## src/rtl/pc_sequencer.sv

```systemverilog
// Program counter sequencer with IDLE/FETCH/EXEC/HALT/ERROR control and a return-address stack.
// Latency: two cycles per instruction (FETCH, then EXEC); the control strobes are combinational in EXEC.
// Backpressure: none; start is accepted only in IDLE, HALT or ERROR, and ignored while executing.
module pc_sequencer #(
  parameter int PC_WIDTH     = 8,
  parameter int OPCODE_WIDTH = 6,
  parameter int STACK_DEPTH  = 8,
  parameter logic [OPCODE_WIDTH-1:0] OP_JMP  = 6'h30,
  parameter logic [OPCODE_WIDTH-1:0] OP_JZ   = 6'h31,
  parameter logic [OPCODE_WIDTH-1:0] OP_CALL = 6'h32,
  parameter logic [OPCODE_WIDTH-1:0] OP_RET  = 6'h33,
  parameter logic [OPCODE_WIDTH-1:0] OP_HALT = 6'h3F
) (
  input  logic                             clk,
  input  logic                             rst,
  input  logic                             start,
  input  logic [OPCODE_WIDTH-1:0]          instr_op,
  input  logic [PC_WIDTH-1:0]              instr_target,
  input  logic                             zero_flag,
  output logic [PC_WIDTH-1:0]              instr_addr,
  output logic                             exec_en,
  output logic                             push,
  output logic                             pop,
  output logic                             halted,
  output logic                             stack_err,
  output logic [$clog2(STACK_DEPTH):0]     depth
);

  localparam int AW = $clog2(STACK_DEPTH);
  localparam int DW = AW + 1;
  localparam logic [DW-1:0] FULL = DW'(STACK_DEPTH);

  typedef enum logic [2:0] {
    IDLE  = 3'd0,
    FETCH = 3'd1,
    EXEC  = 3'd2,
    HALT  = 3'd3,
    ERROR = 3'd4
  } state_t;

  state_t              state, state_nxt;
  logic [PC_WIDTH-1:0] pc, pc_nxt, pc_inc;
  logic [DW-1:0]       depth_nxt, top_idx;
  logic [PC_WIDTH-1:0] stack [STACK_DEPTH];

  // Natural-width add gives the modulo-2^PC_WIDTH wrap for both the next PC and the return address.
  assign pc_inc     = pc + 1'b1;
  assign top_idx    = depth - 1'b1;
  assign instr_addr = pc;
  assign halted     = (state == HALT);
  assign stack_err  = (state == ERROR);

  // State, PC and stack-pointer registers; reset drops straight to IDLE.
  always_ff @(posedge clk or posedge rst) begin
    if (rst) begin
      state <= IDLE;
      pc    <= '0;
      depth <= '0;
    end else begin
      state <= state_nxt;
      pc    <= pc_nxt;
      depth <= depth_nxt;
    end
  end

  // Return-address storage; contents are don't-care after reset since depth gates every read.
  always_ff @(posedge clk) begin
    if (push) begin
      stack[depth[AW-1:0]] <= pc_inc;
    end
  end

  // Next-state, next-PC and strobe decode; strobes can only fire in EXEC.
  always_comb begin
    state_nxt = state;
    pc_nxt    = pc;
    depth_nxt = depth;
    exec_en   = 1'b0;
    push      = 1'b0;
    pop       = 1'b0;
    case (state)
      IDLE, HALT, ERROR: begin
        if (start) begin
          state_nxt = FETCH;
          pc_nxt    = '0;
          depth_nxt = '0;
        end
      end
      FETCH: state_nxt = EXEC;
      EXEC: begin
        state_nxt = FETCH;
        case (instr_op)
          OP_JMP: pc_nxt = instr_target;
          OP_JZ:  pc_nxt = zero_flag ? instr_target : pc_inc;
          OP_CALL: begin
            if (depth < FULL) begin
              push      = 1'b1;
              depth_nxt = depth + 1'b1;
              pc_nxt    = instr_target;
            end else begin
              state_nxt = ERROR;
            end
          end
          OP_RET: begin
            if (depth != '0) begin
              pop       = 1'b1;
              depth_nxt = top_idx;
              pc_nxt    = stack[top_idx[AW-1:0]];
            end else begin
              state_nxt = ERROR;
            end
          end
          OP_HALT: state_nxt = HALT;
          default: begin
            exec_en = 1'b1;
            pc_nxt  = pc_inc;
          end
        endcase
      end
      default: state_nxt = IDLE;
    endcase
  end

endmodule

```

## config.mk

```make
export PLATFORM = asap7
export DESIGN_NAME = pc_sequencer
export DESIGN_NICKNAME = d
export VERILOG_FILES = /design/src/rtl/pc_sequencer.sv
export SDC_FILE = /design/constraint.sdc
export NUM_CORES = 1
export LEC_CHECK = 0
export ABC_AREA = 1
export BUFFER_PORTS_ARGS = -buffer_cell BUFx2_ASAP7_75t_R
export CAP_MARGIN = 10
export CORE_ASPECT_RATIO = 1.75
export CORE_MARGIN = 0.75
export CORE_UTILIZATION = 55
export CORNER = BC
export CTS_CLUSTER_DIAMETER = 25
export CTS_CLUSTER_SIZE = 25
export DETAILED_ROUTE_END_ITERATION = 12
export GPL_ROUTABILITY_DRIVEN = 0
export GPL_TIMING_DRIVEN = 0
export PLACE_DENSITY = 0.77
export SYNTH_ARGS = -nofsm -noshare
export SYNTH_HDL_FRONTEND = slang
export SYNTH_SLANG_ARGS = --single-unit
```

## constraint.sdc

```tcl
# times in ps, capacitances in fF
create_clock -name clk -period 212 [get_ports clk]
set_clock_uncertainty 5 [all_clocks]
set_input_delay 63.6 -clock clk [delete_from_list [all_inputs] [get_ports clk]]
set_output_delay 63.6 -clock clk [all_outputs]
set_load 5 [all_outputs]
```

==> flow_summary_export.csv, run 1 <==
group,metric,value,unit
timing,min_period_over_period,120.8,%
critical_path,crit_slowest_cell,"DFFASRHQNx1",
cells_and_area,drive_gt1_share,37.10,%
floorplanning,initial_utilization,55.91,%
floorplanning,fp.dieArea,161.9,um^2
synth,syn_inst,525,
timing,min_period,256.0,ps
critical_path,critPathMaxFanout,6,
timing,hold_violations,0,
placed_design,hpwl,1150,um
critical_path,critPathArrivalTime,187,ps
global_route,grt_first_pass_wirelength,2424,um
critical_path,critPathMaxStageDelay,46,ps
synth,synth_area,68.67,um^2
floorplanning,dieWidth,9.946,um
global_route,grt_pass1_vias,4780,
synth,ys_ff_latch,79,
critical_path,crit_required,143,ps
timing,max_clock_freq,3.906,GHz
synth,synth_area_leaders,"DFFHQNx1 (27%), OAI21x1 (15%), NAND2x1 (8.5%), DFFASRHQNx1 (8.3%), NOR2x1 (4.5%)",
timing,rsz0062_at_grt,"yes",
synth,synth_top_area_cell,"DFFHQNx1",
critical_path,critical_path_class,"register to output pin",
cells_and_area,syn_to_final_growth,28.19,%
timing,relSlewSlack,68.49,%
clocking,cts_hold_buf,0,
outcome,status,"finished with violations",
critical_path,cp_cell_sequence,"INVx1 > AND3x1 > BUFx6f > AND2x4 > NAND2x2 > INVx2 > BUFx6f",
cells_and_area,multiInputGateArea,40.65,um^2
clocking,insertion_delay,50,ps
synth,netlist_top_cells_count,"OAI21x1 (88), NAND2x1 (67), DFFHQNx1 (64)",
floorplanning,rows,54,
clocking,cts_made_buffers,9,
min_path,hp-class,"input pin to asynchronous set/reset pin",
floorplanning,die_y,16.28,um
floorplanning,pin_count,35,
clocking,cts.sinks,79,
cells_and_area,final_core_utilization,71.68,%
synth,seq_area_frac_synth,35.46,%
synth,synth-main-ff-cell,"DFFHQNx1",
global_route,grt_overflow,0,
power,power,0.002884,W
cells_and_area,final_area,88.03,um^2
global_route,grt_use_total,12.17,%
floorplanning,core-area,122.8,um^2
timing,maxSlewViolCount,0,
drt,wl_per_cell,2.185,um
clocking,clock_path_buffers,2,
critical_path,start_kind,"register",
synth,synth_top_area_share,27.18,%
synth,yosysWarnings,1,
placed_design,post_dp_cell_area,75.25,um^2
synth,synth.most_common_cell,"OAI21x1",
critical_path,end_kind,"output pin",
drt,wirelength,1667,um
drt,ant_nets,0,
synth,ys_types,32,
drt,vias,5177,
clocking,htreeDepth,3,
clocking,cts_tree,"built",
drt,drc,0,
cells_and_area,fillCellCount,563,
power,power_density,32760,nW/um^2
timing,tightest_slew,100.8,ps
timing,setup_ws,-44.04,ps
outcome,violations,"setup timing",
run,drv_cap,0,
critical_path,path_common_cell,"BUFx6f",
drt,drt-initial-drc-count,67,
power,p_leak,64.50,nW
power,vdd_ir_drop_max,0.01014,V
cells_and_area,fin_nets,668,
placed_design,port_buffers,34,
clocking,clk_pin_slew,22,ps
cells_and_area,seqCellArea,24.35,um^2
timing,finalSetupViolCount,27,
drt,dr.pass1.iters,4,
synth,avgSynthCellArea,0.1308,um^2
global_route,grt_max_degree,16,
synth,synthArstFlopShare,18.99,%
clocking,root_buffer,"BUFx4",
timing,timing.hold.ws,29.26,ps
cells_and_area,n_antenna_cell,0,
drt,via_per_inst,6.785,
## what timing repair did
action,CTS,global route
pin swaps,14,24
cloned,0,5
gates resized for setup,74,49
setup buffers,33,35
setup endpoints to repair,55,77
hold endpoints to repair,0,0
## final timing paths
kind	startpoint	depth (start not counted)	to	slack, ps
max in group asynchronous	rst	2	depth[0]	153
hold reg to reg	stack[6][3]	1	stack[6][3]	33
min in group clk	start	4	state[2]	33
setup / recovery	state[1]	7	push	-44
hold / removal	rst	2	instr_addr[3]	29
setup reg to reg	depth[1]	11	instr_addr[0]	-10
## cell usage in the layout (no fill, tap or decap), types with 6 or more instances in the layout
| master | n |
|---|---|
| AO21x1 | 29 |
| AND3x1 | 10 |
| BUFx3 | 53 |
| BUFx2 | 27 |
| INVx1 | 50 |
| BUFx4 | 9 |
| NAND2x1 | 60 |
| XOR2x2 | 7 |
| NAND2x2 | 30 |
| NAND3x1 | 9 |
| DFFHQNx1 | 64 |
| OA21x2 | 25 |
| NOR2x1 | 26 |
| OAI22x1 | 16 |
| NOR2x2 | 15 |
| AOI22x1 | 7 |
| DFFASRHQNx1 | 15 |
| BUFx12f | 6 |
| BUFx6f | 30 |
| AOI21x1 | 15 |
| INVx2 | 13 |
| TIEHIx1 | 15 |
| OAI21x1 | 88 |
## stage by stage
step                      std cells  setup slack (ps)  TNS, ps
after floorplan                 539            -10.30   -230.7
after CTS                       729            -39.62   -153.0
final                           763            -44.04   -302.2
after global placement          681            -37.35    -2134
after global routing            763            -49.83   -471.3
after detailed placement        681            -39.19    -2214
## final cells by class
cell class	instances	area share [%]
multi-input combinational	357	46.17
sequential	79	27.66
timing repair buffer	99	11.38
inverter	71	4.306
tap	108	3.577
clock buffer	15	3.064
buffer	18	3.014
tie	15	0.7453
clock inverter	1	0.08281
## where the power goes
group | switching (W) | total, W | internal [W]
combinational | 0.000974 | 0.00164 | 0.000670
sequential | 0.0000490 | 0.000682 | 0.000633
clock | 0.000213 | 0.000558 | 0.000345
total | 0.00124 | 0.00288 | 0.00165
## per-layer routing
metal | routed length, um | vias to the layer above | global-route usage (%)
M2 | 512 | 2871 | 23.29
M3 | 1003 | 312 | 29.33
M4 | 108 | 32 | 2.473
M5 | 42 | 0 | 2.976
M7 | 0 | - | 0
M1 | - | 1962 | -
M6 | 0 | 0 | 0
## flip-flops by register name, indices dropped and copies added (netlist names)
register / count
stack: 64
instr_addr: 8
depth: 4
state: 3
## critical path, delay by kind of cell (launching register included)
kind	cells	cell delay, ps
flops	1	46
simple gates	3	42
buf+inv	4	46
## kinds of logic (layout without fill, tap and decap cells)
| logic type | count (synthesis) | count (layout) | synth area share (%) |
|---|---|---|---|
| AOI/OAI and AO/OA | 180 | 180 | 29.79 |
| xor gates and xnor gates | 7 | 7 | 1.635 |
| buffers and inverters | 91 | 204 | 7.728 |
| DFF | 79 | 79 | 35.46 |
| other | 1 | 15 | 0.06369 |
| and+or+nand+nor | 167 | 170 | 25.33 |
No activity file was read; power rests on OpenSTA's default activity.
==> run 2: changes to the inputs <==
--- a/config.mk
+++ b/config.mk
@@ -7,17 +7,18 @@
 export LEC_CHECK = 0
 export ABC_AREA = 1
 export BUFFER_PORTS_ARGS = -buffer_cell BUFx2_ASAP7_75t_R
-export CAP_MARGIN = 10
+export CAP_MARGIN = 40
 export CORE_ASPECT_RATIO = 1.75
 export CORE_MARGIN = 0.75
-export CORE_UTILIZATION = 55
+export CORE_UTILIZATION = 61
 export CORNER = BC
 export CTS_CLUSTER_DIAMETER = 25
 export CTS_CLUSTER_SIZE = 25
 export DETAILED_ROUTE_END_ITERATION = 12
 export GPL_ROUTABILITY_DRIVEN = 0
 export GPL_TIMING_DRIVEN = 0
-export PLACE_DENSITY = 0.77
+export PLACE_DENSITY = 0.81
+export SLEW_MARGIN = 20
 export SYNTH_ARGS = -nofsm -noshare
 export SYNTH_HDL_FRONTEND = slang
 export SYNTH_SLANG_ARGS = --single-unit
==> constraint.sdc (replaced) <==
# times in ps, capacitances in fF
create_clock -name clk -period 263 [get_ports clk]
set_clock_uncertainty 5 [all_clocks]
set_input_delay 78.9 -clock clk [delete_from_list [all_inputs] [get_ports clk]]
set_output_delay 78.9 -clock clk [all_outputs]
set_load 5 [all_outputs]
==> flow_summary_export.csv, run 2 (synthesis results as in run 1) <==
group,metric,value,unit
outcome,status,"finished with violations",
outcome,violations,"setup timing",
timing,maxSlewViolCount,0,
critical_path,r2r_cells,8,
drt,wl_m3,850,um
global_route,m3_usage,30.21,%
cells_and_area,syn_to_final_growth,15.14,%
global_route,grt_max_degree,16,
drt,wl_per_cell,2.045,um
global_route,grt_use_total,12.54,%
critical_path,end_kind,"output pin",
clocking,cts_made_buffers,9,
cells_and_area,seqCellArea,24.35,um^2
placed_design,hpwl,1136,um
cells_and_area,fillCellCount,561,
cells_and_area,final_core_utilization,71.85,%
drt,wl_m2,462,um
critical_path,critical_path_class,"input pin to output pin",
floorplanning,initial_utilization,62.40,%
timing,hold_violations,0,
power,power,0.001940,W
timing,tightest_slew,100.1,ps
critical_path,worst-r2r-setup-slack,24,ps
drt,drc,0,
placed_design,post_dp_cell_area,74.74,um^2
critical_path,worstReg2RegEnd,"stack[7][7]",
clocking,cts.sinks,79,
global_route,grt.busiest_layer,"M3",
global_route,grt_first_pass_wirelength,2267,um
floorplanning,die_y,15.54,um
drt,drt-initial-drc-count,85,
drt,vias,4821,
power,p_leak,51.85,nW
clocking,clock_path_buffers,2,
critical_path,crit_family,"simple AND/OR/NAND/NOR gates",
critical_path,cp_cell_sequence,"BUFx2 > NAND2x1 > OR4x2 > AND3x1 > BUFx3",
clocking,cts_tree,"built",
floorplanning,dieWidth,9.520,um
cells_and_area,layout_commonest_cell,"OAI21x1",
critical_path,start_kind,"input pin",
critical_path,cp.depth,5,
critical_path,rr_startpoint,"depth[0]",
critical_path,critPathMaxFanout,4,
timing,min_period_over_period,100.6,%
drt,dr.pass1.iters,3,
min_path,hp-class,"register to register",
critical_path,crit_slowest_cell,"OR4x2",
power,vdd_ir_drop_max,0.006178,V
cells_and_area,n_antenna_cell,0,
clocking,htreeDepth,3,
power,power_density,24540,nW/um^2
cells_and_area,largest_reg_flops,64,
clocking,insertion_delay,49,ps
critical_path,critPathMaxStageDelay,37,ps
timing,max_clock_freq,3.778,GHz
cells_and_area,fin_nets,621,
cells_and_area,drive_gt1_share,28.45,%
global_route,grt_pass1_vias,4609,
timing,rsz0062_at_grt,"yes",
clocking,clk_pin_slew,19,ps
drt,wirelength,1452,um
timing,relSlewSlack,68.72,%
timing,finalSetupViolCount,2,
global_route,grt_overflow,0,
critical_path,cp-endpoint,"exec_en",
cells_and_area,multiInputGateArea,39.26,um^2
drt,wl_m4,88,um
critical_path,startpoint,"instr_op[0]",
global_route,grt_util_m2,23.15,%
timing,min_period,264.7,ps
critical_path,crit_required,179,ps
global_route,grt.m4_usage,1.887,%
timing,setup_ws,-1.665,ps
floorplanning,fp.dieArea,147.9,um^2
floorplanning,core-area,110.1,um^2
critical_path,critPathArrivalTime,181,ps
floorplanning,rows,51,
placed_design,port_buffers,34,
cells_and_area,final_area,79.07,um^2
drt,ant_nets,0,
cells_and_area,final_cell_mix,"OAI21x1 (88), NAND2x1 (66), DFFHQNx1 (64), INVx1 (58), BUFx2 (37)",
floorplanning,pin_count,35,
run,drv_cap,0,
drt,via_per_inst,6.790,
critical_path,worst-path-buf-inv,2,
clocking,root_buffer,"BUFx4",
==> run 2: worst min-delay path by stage <==
stage | end | cells past startpoint | slack (ps) | start
finish | stack[6][3] | 1 | 32 | stack[6][3]
floorplan | stack[6][3] | 1 | 30 | stack[6][3]
CTS | stack[6][3] | 1 | 32 | stack[6][3]
global route | stack[6][3] | 1 | 33 | stack[6][3]
global placement | stack[6][3] | 1 | 32 | stack[6][3]
detailed placement | stack[6][3] | 1 | 32 | stack[6][3]
==> run 2: worst reg2reg max path, stage delays in order, from the launching register on <==
cell	delay [ps]
DFFASRHQNx1	45
BUFx6f	15
BUFx3	20
NOR2x1	26
NAND2x1	20
INVx1	20
NAND2x2	25
BUFx2	31
OA21x2	25
==> run 2: per-layer routing <==
| layer | vias to the layer above | share of wire (%) |
|---|---|---|
| M1 | 1865 | - |
| M2 | 2668 | 32 |
| M3 | 249 | 59 |
| M4 | 39 | 6.1 |
| M5 | 0 | 3.4 |
| M6 | 0 | 0 |
| M7 | - | 0 |
==> run 2: timing repair <==
item	4_1_cts	5_1_grt
resized for setup	17	10
pin swaps	4	8
setup endpoints to repair	3	5
hold buffers	0	0
setup buffers	11	9
==> run 2: report_power, final <==
| part | switching, W | total, W | internal, W |
|---|---|---|---|
| clock | 0.000177 | 0.000306 | 0.000130 |
| combinational | 0.000698 | 0.00108 | 0.000386 |
| sequential | 0.0000394 | 0.000550 | 0.000510 |
| total | 0.000914 | 0.00194 | 0.00103 |
==> run 2: through the flow <==
stage          hold WS (ps)  setup WS (ps)  setup TNS [ps]  cells
2_1_floorplan         30.17          8.078               0    539
3_3_place_gp          31.64         -23.22          -127.8    675
3_5_place_dp          31.72         -24.04          -170.5    675
4_1_cts               31.56         -8.371          -22.67    702
5_1_grt               32.95         -5.087          -13.79    710
6_report              31.60         -1.665          -3.296    710
==> run 2: area by class of cell <==
cell class,instances,area share [%]
repair buffers,54,5.587
clock inverters,5,0.8667
multi-input cells,354,49.66
tie cells,15,0.8298
flip-flops and latches,79,30.79
clock buffers,11,1.604
inverters,71,4.352
plain buffers,19,2.545
well taps,102,3.762
==> run 3: changes to the inputs <==
--- a/config.mk
+++ b/config.mk
@@ -16,7 +16,6 @@
 export CTS_CLUSTER_SIZE = 25
 export DETAILED_ROUTE_END_ITERATION = 12
 export GPL_ROUTABILITY_DRIVEN = 0
-export GPL_TIMING_DRIVEN = 0
 export PLACE_DENSITY = 0.81
 export SLEW_MARGIN = 20
 export SYNTH_ARGS = -nofsm -noshare
==> flow_summary_export.csv, run 3 (synthesis results as in run 1) <==
group,metric,value,unit
cells_and_area,n_antenna_cell,0,
critical_path,start_kind,"register",
critical_path,critPathMaxFanout,5,
critical_path,crit_required,179,ps
power,power,0.001868,W
run,drv_cap,0,
global_route,grt_use_total,12.05,%
clocking,cts_tree,"built",
floorplanning,die_y,15.54,um
cells_and_area,final_cell_mix,"OAI21x1 (88), NAND2x1 (66), DFFHQNx1 (64), INVx1 (60), NOR2x1 (34)",
clocking,cts.sinks,79,
clocking,clock_path_buffers,2,
global_route,grt_first_pass_wirelength,2211,um
timing,setup_ws,-5.339,ps
outcome,status,"finished with violations",
power,p_leak,50.32,nW
floorplanning,fp.dieArea,147.9,um^2
floorplanning,core-area,110.1,um^2
global_route,grt_max_degree,17,
global_route,grt_pass1_vias,4582,
drt,drc,0,
floorplanning,initial_utilization,62.40,%
min_path,hp-class,"register to register",
drt,vias,4809,
drt,drt-initial-drc-count,94,
cells_and_area,final_area,77.67,um^2
floorplanning,pin_count,35,
timing,tightest_slew,97.04,ps
global_route,grt_overflow,0,
drt,dr.pass1.iters,4,
placed_design,port_buffers,34,
timing,min_period_over_period,102.0,%
timing,relSlewSlack,69.68,%
timing,maxSlewViolCount,0,
timing,rsz0062_at_grt,"yes",
clocking,insertion_delay,49,ps
floorplanning,dieWidth,9.520,um
cells_and_area,largest_reg_flops,64,
drt,via_per_inst,6.850,
power,power_density,24050,nW/um^2
drt,ant_nets,0,
timing,hold_violations,0,
critical_path,critical_path_class,"register to output pin",
cells_and_area,layout_commonest_cell,"OAI21x1",
clocking,root_buffer,"BUFx4",
clocking,cts_made_buffers,9,
cells_and_area,fin_nets,614,
cells_and_area,syn_to_final_growth,13.10,%
placed_design,hpwl,1095,um
timing,max_clock_freq,3.727,GHz
floorplanning,rows,51,
drt,wl_per_cell,1.964,um
critical_path,end_kind,"output pin",
clocking,htreeDepth,3,
drt,wirelength,1379,um
outcome,violations,"setup timing",
clocking,clk_pin_slew,20,ps
cells_and_area,final_core_utilization,70.58,%
cells_and_area,drive_gt1_share,27.17,%
critical_path,critPathArrivalTime,184,ps
timing,finalSetupViolCount,1,
cells_and_area,fillCellCount,604,
placed_design,dpl_worst_slack,-0.7673,ps
timing,min_period,268.3,ps
timing,timing.hold.ws,32.27,ps
power,vdd_ir_drop_max,0.005726,V
placed_design,post_dp_cell_area,75.15,um^2
[run 3: report_power, final]
group / leakage [nW] / internal [W] / switching, W
Sequential: 10.4 / 0.000511 / 0.0000473
Combinational: 38.9 / 0.000361 / 0.000679
Clock: 1.05 / 0.0000995 / 0.000170
[run 3: metrics by stage]
| stage | TNS (ps) | std cells |
|---|---|---|
| 2_1_floorplan | 0 | 539 |
| 3_3_place_gp | 0 | 681 |
| 3_5_place_dp | -0.7673 | 681 |
| 4_1_cts | -7.088 | 698 |
| 5_1_grt | -24.74 | 702 |
| 6_report | -5.339 | 702 |
[run 3: cell type report]
type                    instances  area, um^2  share of cell area (%)
clock buffers                  10      0.9914                   1.277
clock inverters                 5      0.4374                  0.5632
inverters                      71       3.353                   4.318
multi-input cells             354       39.28                   50.57
flip-flops and latches         79       24.35                   31.35
well taps                     102       2.974                   3.830
tie cells                      15      0.6561                  0.8448
repair buffers                 66       5.628                   7.246
[run 3: what timing repair did]
item                       4_1_cts  5_1_grt
resized for setup               12        7
pin swaps                        2        4
setup buffers                    2        4
setup endpoints to repair        4        4
hold buffers                     0        0
[run 3: worst paths after layout]
| check | startpoint | endpoint | slack (ps) | depth (start not counted) |
|---|---|---|---|---|
| min in group asynchronous | rst | instr_addr[2] | 45 | 2 |
| hold reg to reg | stack[6][3] | stack[6][3] | 32 | 1 |
| hold / removal | stack[6][3] | stack[6][3] | 32 | 1 |
| setup / recovery | state[1] | push | -5 | 6 |
| max in group asynchronous | rst | depth[0] | 189 | 2 |
| setup reg to reg | depth[2] | instr_addr[4] | 29 | 8 |
[run 3: metal layers]
metal / global-route usage (%) / vias up / share of wire (%) / wire length [um]
M6: 0 / 0 / 0 / 0
M2: 24.22 / 2668 / 32 / 447
M3: 28.02 / 256 / 57 / 787
M1: - / 1850 / - / -
M4: 1.943 / 35 / 7.5 / 103
M5: 3.530 / 0 / 2.9 / 40
M7: 0 / - / 0 / 0
[run 3: worst max-delay path, stage by stage (launching register included)]
cell and delay, ps:
DFFASRHQNx1 52, INVx1 17, AND3x4 25, AND2x4 15, NAND2x2 7, INVx2 6, BUFx6f 13
